`src/rtl/mem_stage_pkg.sv`:
```
// Shared definitions for the memory stage: MemtoReg codes,
// FSM state encoding and default datapath widths.
package mem_stage_pkg;

   localparam int DEF_DATA_W = 32;
   localparam int DEF_REG_W  = 5;

   localparam logic [1:0] MTR_ALU = 2'd0;
   localparam logic [1:0] MTR_MEM = 2'd1;
   localparam logic [1:0] MTR_PC  = 2'd2;

   typedef enum logic {
      ST_IDLE = 1'b0,
      ST_WAIT = 1'b1
   } state_t;

endpackage

```
`src/rtl/mem_stage_mem_wb_reg.sv`:
```
// MEM/WB pipeline register: loads on enable, holds otherwise.
// Read data only updates when a load actually completes.
module mem_wb_reg
   import mem_stage_pkg::*;
#(
   parameter int DATA_W = DEF_DATA_W,
   parameter int REG_W  = DEF_REG_W
) (
   input  logic              clk,
   input  logic              rst,
   input  logic              en,
   input  logic              rd_en,
   input  logic              reg_write,
   input  logic [1:0]        mem_to_reg,
   input  logic [DATA_W-1:0] read_data,
   input  logic [DATA_W-1:0] alu_result,
   input  logic [REG_W-1:0]  write_reg,
   input  logic [31:0]       pc,
   output logic              reg_write_r,
   output logic [1:0]        mem_to_reg_r,
   output logic [DATA_W-1:0] read_data_r,
   output logic [DATA_W-1:0] alu_result_r,
   output logic [REG_W-1:0]  write_reg_r,
   output logic [31:0]       pc_r
);

   always_ff @(posedge clk) begin
      if (rst) begin
         reg_write_r  <= 1'b0;
         mem_to_reg_r <= '0;
         read_data_r  <= '0;
         alu_result_r <= '0;
         write_reg_r  <= '0;
         pc_r         <= '0;
      end else if (en) begin
         reg_write_r  <= reg_write;
         mem_to_reg_r <= mem_to_reg;
         alu_result_r <= alu_result;
         write_reg_r  <= write_reg;
         pc_r         <= pc;
         if (rd_en) read_data_r <= read_data;
      end
   end

endmodule

```
`src/rtl/mem_stage.sv`:
```
// MEM stage: D-cache request/miss handling, pipeline stall,
// endian swap, stall-cycle counter and the MEM/WB register.
module mem_stage
   import mem_stage_pkg::*;
#(
   parameter int DATA_W      = DEF_DATA_W,
   parameter int ADDR_W      = 30,
   parameter int REG_W       = DEF_REG_W,
   parameter bit SWAP_ENDIAN = 1'b1
) (
   input  logic              clk_i,
   input  logic              rst_i,
   input  logic              RegWrite_i,
   input  logic [1:0]        MemtoReg_i,
   input  logic              MemRead_i,
   input  logic              MemWrite_i,
   input  logic [DATA_W-1:0] ALUResult_i,
   input  logic [DATA_W-1:0] MemWriteData_i,
   input  logic [REG_W-1:0]  WriteRegDest_i,
   input  logic [31:0]       PC_i,
   input  logic              stall_i,
   output logic              DCACHE_ren_o,
   output logic              DCACHE_wen_o,
   output logic [ADDR_W-1:0] DCACHE_addr_o,
   output logic [DATA_W-1:0] DCACHE_wdata_o,
   input  logic [DATA_W-1:0] DCACHE_rdata_i,
   input  logic              DCACHE_stall_i,
   output logic              mem_stall_o,
   output logic              RegWrite_o,
   output logic [1:0]        MemtoReg_o,
   output logic [DATA_W-1:0] ReadData_o,
   output logic [DATA_W-1:0] ALUResult_o,
   output logic [REG_W-1:0]  WriteRegDest_o,
   output logic [31:0]       PC_o,
   output logic [31:0]       stall_cycles_o
);

   state_t            state;
   state_t            state_nxt;
   logic              access;
   logic              rd_req;
   logic              wr_req;
   logic              rd_done;
   logic              wb_en;
   logic [DATA_W-1:0] wdata_sw;
   logic [DATA_W-1:0] rdata_sw;

   // A read+write combination is treated as a store.
   assign wr_req  = MemWrite_i & ~rst_i;
   assign rd_req  = MemRead_i & ~MemWrite_i & ~rst_i;
   assign access  = (MemRead_i | MemWrite_i) & ~rst_i;
   assign rd_done = rd_req & ~DCACHE_stall_i;
   assign wb_en   = ~mem_stall_o & ~stall_i;

   assign mem_stall_o    = access & DCACHE_stall_i;
   assign DCACHE_ren_o   = rd_req;
   assign DCACHE_wen_o   = wr_req;
   assign DCACHE_addr_o  = ALUResult_i[ADDR_W+1:2];
   assign DCACHE_wdata_o = wdata_sw;

   always_comb begin
      wdata_sw = MemWriteData_i;
      rdata_sw = DCACHE_rdata_i;
      if (SWAP_ENDIAN) begin
         for (int b = 0; b < DATA_W / 8; b++) begin
            wdata_sw[8*b +: 8] = MemWriteData_i[DATA_W-8-8*b +: 8];
            rdata_sw[8*b +: 8] = DCACHE_rdata_i[DATA_W-8-8*b +: 8];
         end
      end
   end

   always_ff @(posedge clk_i) begin
      if (rst_i) state <= ST_IDLE;
      else       state <= state_nxt;
   end

   always_comb begin
      state_nxt = state;
      unique case (state)
         ST_IDLE: if (mem_stall_o)  state_nxt = ST_WAIT;
         ST_WAIT: if (!mem_stall_o) state_nxt = ST_IDLE;
         default: state_nxt = ST_IDLE;
      endcase
   end

   always_ff @(posedge clk_i) begin
      if (rst_i)            stall_cycles_o <= '0;
      else if (mem_stall_o) stall_cycles_o <= stall_cycles_o + 32'd1;
   end

   mem_wb_reg #(
      .DATA_W (DATA_W),
      .REG_W  (REG_W)
   ) u_mem_wb (
      .clk          (clk_i),
      .rst          (rst_i),
      .en           (wb_en),
      .rd_en        (rd_done),
      .reg_write    (RegWrite_i),
      .mem_to_reg   (MemtoReg_i),
      .read_data    (rdata_sw),
      .alu_result   (ALUResult_i),
      .write_reg    (WriteRegDest_i),
      .pc           (PC_i),
      .reg_write_r  (RegWrite_o),
      .mem_to_reg_r (MemtoReg_o),
      .read_data_r  (ReadData_o),
      .alu_result_r (ALUResult_o),
      .write_reg_r  (WriteRegDest_o),
      .pc_r         (PC_o)
   );

endmodule

```
`config.mk`:
```
export PLATFORM = ihp-sg13g2
export DESIGN_NAME = mem_stage
export DESIGN_NICKNAME = d
export VERILOG_FILES = /design/src/rtl/mem_stage_pkg.sv /design/src/rtl/mem_stage_mem_wb_reg.sv /design/src/rtl/mem_stage.sv
export SDC_FILE = /design/constraint.sdc
export NUM_CORES = 1
export LEC_CHECK = 0
export ABC_AREA = 1
export BUFFER_PORTS_ARGS = -buffer_cell sg13g2_buf_2
export CORE_ASPECT_RATIO = 0.7
export CORE_UTILIZATION = 40
export DETAILED_ROUTE_END_ITERATION = 12
export PLACE_DENSITY = 0.79
export SLEW_MARGIN = 40
export SYNTH_ARGS = -nofsm -noshare
export SYNTH_HDL_FRONTEND = slang
export SYNTH_SLANG_ARGS = --single-unit
```
`constraint.sdc`:
```
create_clock -name clk_i -period 1.4 [get_ports clk_i]
set_input_delay 0.14 -clock clk_i [delete_from_list [all_inputs] [get_ports clk_i]]
set_output_delay 0.14 -clock clk_i [all_outputs]
set_load 0.05 [all_outputs]
```
==> results.md, run 1 <==
- Worst r2r path cells: 16
- HP Class: in2reg
- Input/output buffers: 278
- Wire length per cell: 24.59 um
- DRT antenna net count: 0
- Peak supply drop: 11490 uV
- Switch Pwr: 0.002253 W
- WP data arrival: 1.75 ns
- Status: finished, violations left
- Reg area: 6704 sq um
- Area Growth Syn to Fin: 66.73%
- Pins Over Slew Limit: 0
- Share of layout cells above drive strength 1: 32.80%
- Cell repeated most along the worst path: buf_1
- Area leader, netlist: dfrbpq_1
- Count of cell types in the netlist: 20
- Cell area after synthesis: 11080 sq um
- Die Area: 40770 sq um
- Buf/Inv on CP: 10
- Cts bufs inserted: 49
- Largest delay contributor family on the critical path: buffers and inverters
- Metal4 Resource Use GR: 0.5967%
- GR Layer Usage Metal3: 15.90%
- Power Density: 629.8 nW/um^2
- RSZ-0062 raised after global routing: true
- Period utilisation layout: 108.7%
- Post-synth top cells: dfrbpq_1, inv_1, a21oi_1, o21ai_1, buf_1
- Clock latency on the worst-skew pair: 0.36 ns
- CP max FO: 2
- Crit path max-delay cell type: dfrbpq_2
- Row count: 36
- Most used DFF post-synth: dfrbpq_1
- Post-Route WL: 32240 um
- CP Capture Type: register
- Crit. path cell count: 16
- Hold slack: 0.02475 ns
- Layout filler cell count: 1204
- Max-fanout violation count: 1
- CTS tree: built
- Synth Register Bits: 136
- Worst EP required: 1.62 ns
- Gr usage total: 10.10%
- Highest Clock Rate: 656.9 MHz
- Crit Path Category: reg2reg
- CTS HTree Levels: 5
- Clk buf depth: 3
- Initial antenna violation count: 0
- Most common cell in the netlist: dfrbpq_1
- Routed vias: 6506
- Setup tns final: -0.1592 ns
- Core ar.: 26980 sq um
- TritonCTS sink count: 136
- DR pass1 iterations: 5
- Violations in the final reports: fanout limit, setup timing
- Final Hold Viols: 0
- Final setup margin: -0.1223 ns
- Switching Fraction: 19.36%
- Nets: 1444
- R2r setup slk: -0.12 ns
- Yosys warnings: 1
- Root buffer cell: buf_8
- Pint: 0.009384 W
- RD Place Congestion: 0.6063
- First-pass GRT wire length: 47270 um
- Syn avg cell area: 15.79 sq um
- Initial Utilization: 41.08%
- Vias in the first global route: 6667
- Seq/Total Area, Yosys: 60.12%
- Critical path, cell by cell: nand2_2 -> nor3_2 -> nand2_1 -> nor2_2 -> buf_1 -> buf_1 -> buf_1 -> buf_1 -> buf_1 -> buf_1 -> buf_1 -> buf_1 -> buf_1 -> buf_1 -> a21oi_2 -> nor3_1
- Area share of the largest cell type after synthesis: 60.12%
- # IOs: 343
- Final Critical Period: 1.522 ns
- Dpl hpwl: 22910 um
- Tap cells: 0
- Chip Width: 233.9 um
- GR Util Metal2: 24.86%
- # diodes: 0
- Total grt overflow: 0
- Top cells by area, synth: dfrbpq_1, a21oi_1, o21ai_1
- Cells after synthesis: 702
- Comb power frac: 10.7%
- DIE HEIGHT: 174.3 um
- Crit path largest cell delay: 0.19 ns
- Clock power share: 41.6%
- Clock transition at the registers of the reported paths: 0.02 ns
- Worst slew margin: 91.67%
- Area of the multi-input gates: 3115 sq um
- Worst-margin pin slew: 0.2088 ns
- Leak Pwr: 708.0 nW
- Sequential share of power: 47.7%
- Fin Clk Skew: 0.005400 ns
- Setup Viol. Count Final: 4
- Initial DRC Count: 343
- Hold path depth: 3
- Worst Setup Start Kind: register
- Max cap viols: 0
- Gr busiest metal: Metal2
- Largest net degree at the start of global routing: 17
- Vias per cell: 4.963
- DRC viols: 0
layer usage:
metal	wire [um]	vias up	part of all wire (%)
Metal5	0	-	0
Metal1	-	3358	-
Metal3	13850	179	43
Metal4	1346	0	4.2
Metal2	17050	2969	53
logic make-up (layout without fill, tap and decap cells):
kind of cell | Yosys count | count (layout) | share of synthesized area, %
other cells | 1 | 136 | 0.06549
buf+inv | 231 | 705 | 13.05
flops | 136 | 136 | 60.12
simple gates | 122 | 122 | 9.414
compound gates | 212 | 212 | 17.35
worst min-delay path, delay by kind of cell:
family                 cells  cell delay, ns
AOI/OAI and AO/OA          2            0.12
buffers and inverters      1            0.05
path summary, 6_finish.rpt:
check | start | endpoint
max | stall_cycles_o[19] | stall_cycles_o[23]
min | DCACHE_rdata_i[20] | u_mem_wb.read_data_r[12]
max reg2reg | stall_cycles_o[19] | stall_cycles_o[23]
min reg2reg | u_mem_wb.read_data_r[19] | u_mem_wb.read_data_r[19]
registers in the layout (all words and copies together) (netlist names):
name / count
u_mem_wb.write_reg_r: 5
u_mem_wb.reg_write_r: 1
u_mem_wb.pc_r: 32
u_mem_wb.alu_result_r: 32
u_mem_wb.mem_to_reg_r: 2
u_mem_wb.read_data_r: 32
stall_cycles_o: 32
layout by cell type (no fill, tap or decap), drive strengths merged:
cell	n
dlygate4sd3	101
buf	465
o21ai	106
nand2b	1
and2	2
a21oi	106
nor2b	7
nor2	45
tiehi	136
nor3	33
inv	139
and3	1
nand2	27
dfrbpq	136
nand4	1
nand3	5
per-stage QoR:
step	worst slack, ns	std cells	cell area (sq um)	total power [W]	util, %
3_3_place_gp	-0.02197	1129	14990	0.006612	55.57
5_1_grt	-0.2208	1311	18480	0.01199	68.50
3_5_place_dp	-0.1075	1129	14990	0.006633	55.57
4_1_cts	-0.05047	1305	18360	0.01165	68.05
2_1_floorplan	-0.08543	837	12170	0.006304	-
6_report	-0.1223	1311	18480	0.01164	68.50
cell type report:
cell class | count | share of cell area, %
repair buffers | 514 | 29.08
clock inverters | 8 | 0.2357
inverters | 131 | 3.947
tie cells | 136 | 5.342
clock buffers | 52 | 8.258
flip-flops and latches | 136 | 36.28
multi-input cells | 334 | 16.86
timing repair:
action / in CTS / in global routing
hold buffers: 101 / 0
setup endpoints to repair: 8 / 11
pin swaps: 18 / 19
setup buffers: 15 / 7
resized for setup: 8 / 18
hold endpoints to repair: 101 / 0
power by group through the flow:
stage | registers [W] | logic (W) | clock network (W)
6_report | 0.00556 | 0.00125 | 0.00484
5_1_grt | 0.00557 | 0.00132 | 0.00510
4_1_cts | 0.00555 | 0.00122 | 0.00488
3_5_place_dp | 0.00559 | 0.00104 | 0
3_3_place_gp | 0.00558 | 0.00103 | 0
2_1_floorplan | 0.00588 | 0.000427 | 0
Note: power is estimated with default switching activity, not from simulation.
==> run 2: changes to the inputs <==
Settings changed: GPL_TIMING_DRIVEN set to 0.
==> run 2 against run 1 <==
  * The run still ends with fanout limit, setup timing unresolved
  * Critical endpoint is now stall_cycles_o[22]
  * First-iteration DRC count up 35%
  * Highest routed layer is now Metal5
  * Maximum frequency down 3.2%
  * Clock power hardly changed
  * Sequential power is essentially flat
  * Cell count grew 6.5%
  * Hold slack got worse by 0.0071 ns
  * Utilization increased by 2.0 points
==> results.md, run 2 (synthesized netlist as in run 1, its figures left out) <==
- Crit path max-delay cell type: dfrbpq_2
- Worst slew margin: 89.79% (-1.9 points)
- Nets: 1530 (+6.0%)
- CTS tree: built
- Final Hold Viols: 0 (unchanged)
- Root buffer cell: buf_8
- # diodes: 0 (unchanged)
- Worst Setup Start Kind: register
- Fin Clk Skew: 0.003863 ns (-0.001537 ns)
- Peak supply drop: 9840 uV (-14%)
- Input/output buffers: 310 (+12%)
- Worst EP required: 1.64 ns (+0.02 ns)
- Max-fanout violation count: 1 (unchanged)
- TritonCTS sink count: 136 (unchanged)
- Routed vias: 6903 (+6.1%)
- Status: finished, violations left
- CP Capture Type: register
- Initial Utilization: 41.08% (unchanged)
- Core ar.: 26980 sq um (unchanged)
- Tot Pwr: 0.01183 W (+1.6%)
- First-pass GRT wire length: 54020 um (+14%)
- HP Class: in2reg
- Vias in the first global route: 7144 (+7.2%)
- Tap cells: 0 (unchanged)
- Pint: 0.009402 W (+0.20%)
- Post-Route WL: 37810 um (+17%)
- Setup Viol. Count Final: 10 (+6)
- Fin area: 19020 sq um (+2.9%)
- RSZ-0062 raised after global routing: true
- RD Place Congestion: 0.6101 (+0.63%)
- Switching Fraction: 20.49% (+1.1 points)
- Violations in the final reports: fanout limit, setup timing
- DIE HEIGHT: 174.3 um (unchanged)
- Row count: 36 (unchanged)
- Clk buf depth: 3 (unchanged)
- Total grt overflow: 0 (unchanged)
- Wire length per cell: 27.09 um (+10%)
- Crit Path Category: reg2reg
- Critical path, cell by cell: nor2b_2 -> nand2_2 -> nor2_2 -> nand4_1 -> nor3_2 -> nand3_1 -> buf_4 -> nor3_2 -> nand2_2 -> nand2b_1 -> nor2b_2
- Initial antenna violation count: 0 (unchanged)
- Clock latency on the worst-skew pair: 0.36 ns (about the same)
- CTS HTree Levels: 5 (unchanged)
- Comb power frac: 11.9% (+1.2 points)
- Sequential share of power: 46.9% (-0.8 points)
- Hold slack: 0.01763 ns (-0.007124 ns)
- Crit path largest cell delay: 0.20 ns (about the same)
- CP max FO: 4 (+2)
- Pins Over Slew Limit: 0 (unchanged)
- Post-place setup slack: -0.5343 ns (-0.4268 ns)
- Final setup margin: -0.1732 ns (-0.05089 ns)
- Clock transition at the registers of the reported paths: 0.03 ns (about the same)
- Share of layout cells above drive strength 1: 32.23% (-0.56 points)
- Cts bufs inserted: 49 (unchanged)
- DRC viols: 0 (unchanged)
- Power Density: 621.9 nW/um^2 (-1.3%)
- Switch Pwr: 0.002424 W (+7.6%)
- DR pass1 iterations: 4 (-1)
- Initial DRC Count: 463 (+35%)
- DRT antenna net count: 0 (unchanged)
- Dpl hpwl: 26010 um (+14%)
- # IOs: 343 (unchanged)
- Vias per cell: 4.945 (-0.36%)
- Period utilisation layout: 112.4% (+3.6 points)
- WP data arrival: 1.81 ns (+0.06 ns)
- Area Growth Syn to Fin: 71.59%
- Commonest non-fill, non-tap cell in the layout: buf_2
- Die Area: 40770 sq um (unchanged)
- Highest Clock Rate: 635.6 MHz (-3.2%)
- Chip Width: 233.9 um (unchanged)
- Clock power share: 41.2% (-0.4 points)
- Gr usage total: 11.72% (+1.6 points)
- Leak Pwr: 671.4 nW (-5.2%)
- Max cap viols: 0 (unchanged)
- Worst-margin pin slew: 0.2561 ns (+0.04731 ns)
- Commonest non-fill, non-tap cells in the layout: buf_2, buf_1, tiehi
- Final Critical Period: 1.573 ns (+0.05088 ns)
- Dpl cell area: 15250 sq um (+1.8%)
- Largest net degree at the start of global routing: 17 (unchanged)
==> run 2: cell count changes in the layout (fill, tap and decap cells not counted), sizes merged <==
cell / before / now
dlygate4sd3: 101 / 102
buf: 465 / 549
==> run 2: power by group through the flow <==
| stage | Clock (W) | Sequential, W | Combinational [W] |
|---|---|---|---|
| 5_1_grt | 0.00511 | 0.00556 | 0.00149 |
| 4_1_cts | 0.00489 | 0.00555 | 0.00137 |
| 6_report | 0.00487 | 0.00555 | 0.00141 |
| 3_5_place_dp | 0 | 0.00559 | 0.00118 |
| 2_1_floorplan | 0 | 0.00588 | 0.000427 |
| 3_3_place_gp | 0 | 0.00558 | 0.00114 |
==> run 2: worst paths after layout <==
path	startpoint	end	slack [ns]	depth (start not counted)
worst min register to register	u_mem_wb.read_data_r[0]	u_mem_wb.read_data_r[0]	0.29	2
worst max register to register	stall_cycles_o[2]	stall_cycles_o[22]	-0.17	11
worst max-delay path	stall_cycles_o[2]	stall_cycles_o[22]	-0.17	11
worst min-delay path	DCACHE_rdata_i[27]	u_mem_wb.read_data_r[3]	0.02	3
==> run 2: final cells by class <==
type | count | area [sq um]
Fill cell | 1210 | 7960
Clock buffer | 51 | 1519
Clock inverter | 8 | 43.55
Tie cell | 136 | 987.0
Timing Repair Buffer | 500 | 5178
Sequential cell | 136 | 6704
Inverter | 131 | 727.6
Buffer | 100 | 733.0
Multi-Input combinational cell | 334 | 3124
==> run 2: per-stage QoR <==
step | utilization [%] | std cells | setup TNS, ns
finish | 70.49 | 1396 | -0.7765
detailed placement | 56.54 | 1185 | -41.61
global route | 70.49 | 1396 | -1.838
global placement | 55.52 | 1147 | -14.66
CTS | 69.70 | 1384 | -0.4133
floorplan | - | 837 | -0.2324
==> run 2: metal layers <==
metal	GRT usage, %	wire length, um	up-vias
Metal1	-	-	3543
Metal2	29.85	20560	3143
Metal3	17.75	15630	215
Metal4	0.6074	1589	2
Metal5	0	26	-
==> run 2: repair_timing <==
item	CTS	global route
setup buffers	40	19
hold buffers	102	0
endpoints found under the hold margin	103	0
setup endpoints to repair	83	91
gates resized for setup	13	29
pin swaps	17	13
==> run 2: worst max-delay path, delay by kind of cell (launching register included) <==
kind          cells  cell delay (ns)
simple gates     10             1.14
flops             1             0.20
buf+inv           1             0.11
==> run 3: changes to the inputs <==
Settings changed: ABC_AREA 1 to unset, CAP_MARGIN set to 10, PLACE_DENSITY 0.79 to 0.78, SETUP_SLACK_MARGIN set to 0.1.
==> run 3 against run 2 <==
  * The flow finishes with violations (fanout limit)
  * Die area is 2.9% higher
  * Utilization is 3.1 points lower
  * Clock-buffer cell count decreased by 2
  * Clock power barely moved
  * Cell count down 2.2%
  * Global-route usage shrank 0.53 points
  * Largest power group unchanged
  * Sequential share of layout area decreased by 0.18 points
==> results.md, run 3 <==
- Switch Pwr: 0.002258 W (-6.8%)
- Commonest non-fill, non-tap cells in the layout: buf_2, nand2_1, tiehi
- Commonest non-fill, non-tap cell in the layout: buf_2
- Pins Over Slew Limit: 0 (unchanged)
- Clk buf depth: 3 (unchanged)
- Final cell count without fillers: 1365 (-2.2%)
- Seq/Total Area, Yosys: 58.09% (-2.0 points)
- Die Area: 41940 sq um (+2.9%)
- Largest delay contributor family on the critical path: simple AND/OR/NAND/NOR gates
- Clock transition at the registers of the reported paths: 0.03 ns (about the same)
- Syn avg cell area: 16.38 sq um (+3.8%)
- CTS HTree Levels: 5 (unchanged)
- Initial DRC Count: 449 (-3.0%)
- Switching Fraction: 19.55% (-0.95 points)
- Area share of the largest cell type after synthesis: 58.09% (-2.0 points)
- RSZ-0062 raised after global routing: true
- Critical path, cell by cell: nand3_1 -> nor4_2 -> nand4_1 -> buf_2 -> buf_4 -> buf_8 -> or3_1 -> a21oi_2
- Area Growth Syn to Fin: 66.11%
- Cts bufs inserted: 49 (unchanged)
- Worst slew margin: 88.62% (-1.2 points)
- Max-fanout violation count: 1 (unchanged)
- Final Critical Period: 1.311 ns (-0.2624 ns)
- Input/output buffers: 309 (-0.32%)
- Row count: 37 (+2.8%)
- Dpl hpwl: 26340 um (+1.3%)
- Setup Viol. Count Final: 0 (-10)
- Power Density: 606.4 nW/um^2 (-2.5%)
- Cells after synthesis: 700 (-0.28%)
- Largest net degree at the start of global routing: 17 (unchanged)
- Worst EP required: 1.63 ns (about the same)
- Inst Count DP: 1184 (-0.084%)
- Vias in the first global route: 6989 (-2.2%)
- Cell area after synthesis: 11470 sq um (+3.5%)
- Max cap viols: 0 (unchanged)
- Post-synth top cells: nand2_1, dfrbpq_1, a21oi_1, buf_1, nor2_1
- Routed vias: 6864 (-0.56%)
- Top cells by area, synth: dfrbpq_1, nand2_1, a21oi_1
- Final Hold Viols: 0 (unchanged)
- Area leader, netlist: dfrbpq_1
- Highest Clock Rate: 762.9 MHz (+20%)
- Comb power frac: 10.6% (-1.3 points)
- Post-Route WL: 37310 um (-1.3%)
- Crit path max-delay cell type: dfrbpq_2
- Gr usage total: 11.19% (-0.53 points)
- Status: finished, violations left
- # IOs: 343 (unchanged)
- Clock latency on the worst-skew pair: 0.36 ns (about the same)
- Clock power share: 42.0% (+0.8 points)
- Yosys warnings: 1 (unchanged)
- Total grt overflow: 0 (unchanged)
- Layout filler cell count: 1354 (+12%)
- Most common cell in the netlist: nand2_1
- Final setup margin: 0.08919 ns (+0.2624 ns)
- Chip Width: 237.4 um (+1.5%)
- Initial Utilization: 40.58% (-0.50 points)
- Period utilisation layout: 93.63% (-19 points)
- Peak supply drop: 18310 uV (+86%)
- Violations in the final reports: fanout limit
- Nets: 1501 (-1.9%)
- RD Place Congestion: 0.5925 (-2.9%)
- DR pass1 iterations: 4 (unchanged)
- CTS tree: built
- Sequential share of power: 47.4% (+0.5 points)
- Synth Register Bits: 136 (unchanged)
- Crit Path Category: reg2reg
- Fin Clk Skew: 0.005530 ns (+0.001668 ns)
- Crit path largest cell delay: 0.20 ns (about the same)
- Most used DFF post-synth: dfrbpq_1
- HP Class: in2reg
- TritonCTS sink count: 136 (unchanged)
- Pint: 0.009294 W (-1.2%)
- Worst Setup Start Kind: register
- CP max FO: 8 (+4)
- Leak Pwr: 733.7 nW (+9.3%)
- Vias per cell: 5.029 (+1.7%)
- CP Capture Type: register
- Hold slack: 0.06295 ns (+0.04533 ns)
- DRT antenna net count: 0 (unchanged)
- Buf/Inv on CP: 3 (+2)
- First-pass GRT wire length: 53200 um (-1.5%)
- Tap cells: 0 (unchanged)
- Post-place setup slack: -0.2579 ns (+0.2764 ns)
- DRC viols: 0 (unchanged)
- Wire length per cell: 27.33 um (+0.92%)
- WP data arrival: 1.54 ns (-0.27 ns)
- Worst-margin pin slew: 0.2854 ns (+0.02926 ns)
- # diodes: 0 (unchanged)
- Core ar.: 28260 sq um (+4.8%)
- Count of cell types in the netlist: 27 (+35%)
- Initial antenna violation count: 0 (unchanged)
- Root buffer cell: buf_8
- DIE HEIGHT: 176.7 um (+1.4%)
- Share of layout cells above drive strength 1: 30.70% (-1.5 points)
run 3: changes by cell type after synthesis, moves of 6 or more:
cell,change
nor2_1,-13
nand4_1,+13
xor2_1,+17
nor3_1,-28
nand2_1,+196
o21ai_1,-96
inv_1,-126
nand3_1,+6
buf_2,+17
buf_1,-15
or3_1,+7
run 3: area by class of cell:
type	instances	area [sq um]	share of cell area (%)
Sequential cell	136	6682	35.08
Timing Repair Buffer	473	4982	26.15
Multi-Input combinational cell	450	3926	20.61
Clock buffer	49	1504	7.895
Tie cell	136	987.0	5.181
Buffer	108	898.1	4.714
Clock inverter	8	43.55	0.2286
Inverter	5	27.22	0.1429
run 3: worst register-to-register path, stage delays in order, from the launching register on:
cell and delay, ns:
dfrbpq_2 0.20, nand3_1 0.15, nor4_2 0.17, nand4_1 0.16
buf_2 0.12, buf_4 0.08, buf_8 0.08, or3_1 0.15
a21oi_2 0.08
run 3: what timing repair did:
item / CTS / global route
hold endpoints to repair: 104 / 0
resized for setup: 7 / 22
setup buffers: 8 / 12
hold buffers: 104 / 0
pin swaps: 5 / 16
setup endpoints to repair: 20 / 66
run 3: cell families after synthesis:
group | count (synthesis) | share of synthesized area, %
and+or+nand+nor | 303 | 20.90
buffers and inverters | 113 | 8.021
AOI/OAI and AO/OA | 124 | 9.951
muxes | 2 | 0.3164
other | 1 | 0.06328
xor gates and xnor gates | 21 | 2.658
DFF | 136 | 58.09
run 3: worst paths after layout:
path / cells past startpoint / end / from / slack, ns
worst max register to register: 8 / stall_cycles_o[28] / stall_cycles_o[20] / 0.09
worst min register to register: 2 / u_mem_wb.alu_result_r[28] / u_mem_wb.alu_result_r[28] / 0.29
worst min-delay path: 3 / stall_cycles_o[31] / rst_i / 0.06
worst max-delay path: 8 / stall_cycles_o[28] / stall_cycles_o[20] / 0.09
run 3: layer usage:
| metal | routed length [um] | vias up | track usage (%) | part of all wire [%] |
|---|---|---|---|---|
| Metal5 | 32 | - | 0 | 0.086 |
| Metal4 | 1091 | 2 | 0.2175 | 2.9 |
| Metal3 | 15420 | 193 | 16.76 | 41 |
| Metal2 | 20770 | 3146 | 29.03 | 56 |
| Metal1 | - | 3523 | - | - |
run 3: stage by stage:
| step | power [W] | util, % | instance area, sq um | TNS [ns] |
|---|---|---|---|---|
| finish | 0.01155 | 67.41 | 19050 | 0 |
| global route | 0.01186 | 67.41 | 19050 | 0 |
| CTS | 0.01153 | 66.82 | 18880 | 0 |
| detailed placement | 0.006528 | 55.04 | 15560 | -17.40 |
| global placement | 0.006484 | 54.02 | 15270 | 0 |
| floorplan | 0.006124 | - | 12460 | 0 |
run 3: power by group through the flow:
| stage | Combinational (W) | Sequential (W) | Clock, W |
|---|---|---|---|
| floorplan | 0.000405 | 0.00572 | 0 |
| global placement | 0.000980 | 0.00550 | 0 |
| detailed placement | 0.00102 | 0.00551 | 0 |
| CTS | 0.00120 | 0.00547 | 0.00486 |
| global route | 0.00131 | 0.00548 | 0.00508 |
| finish | 0.00123 | 0.00547 | 0.00485 |
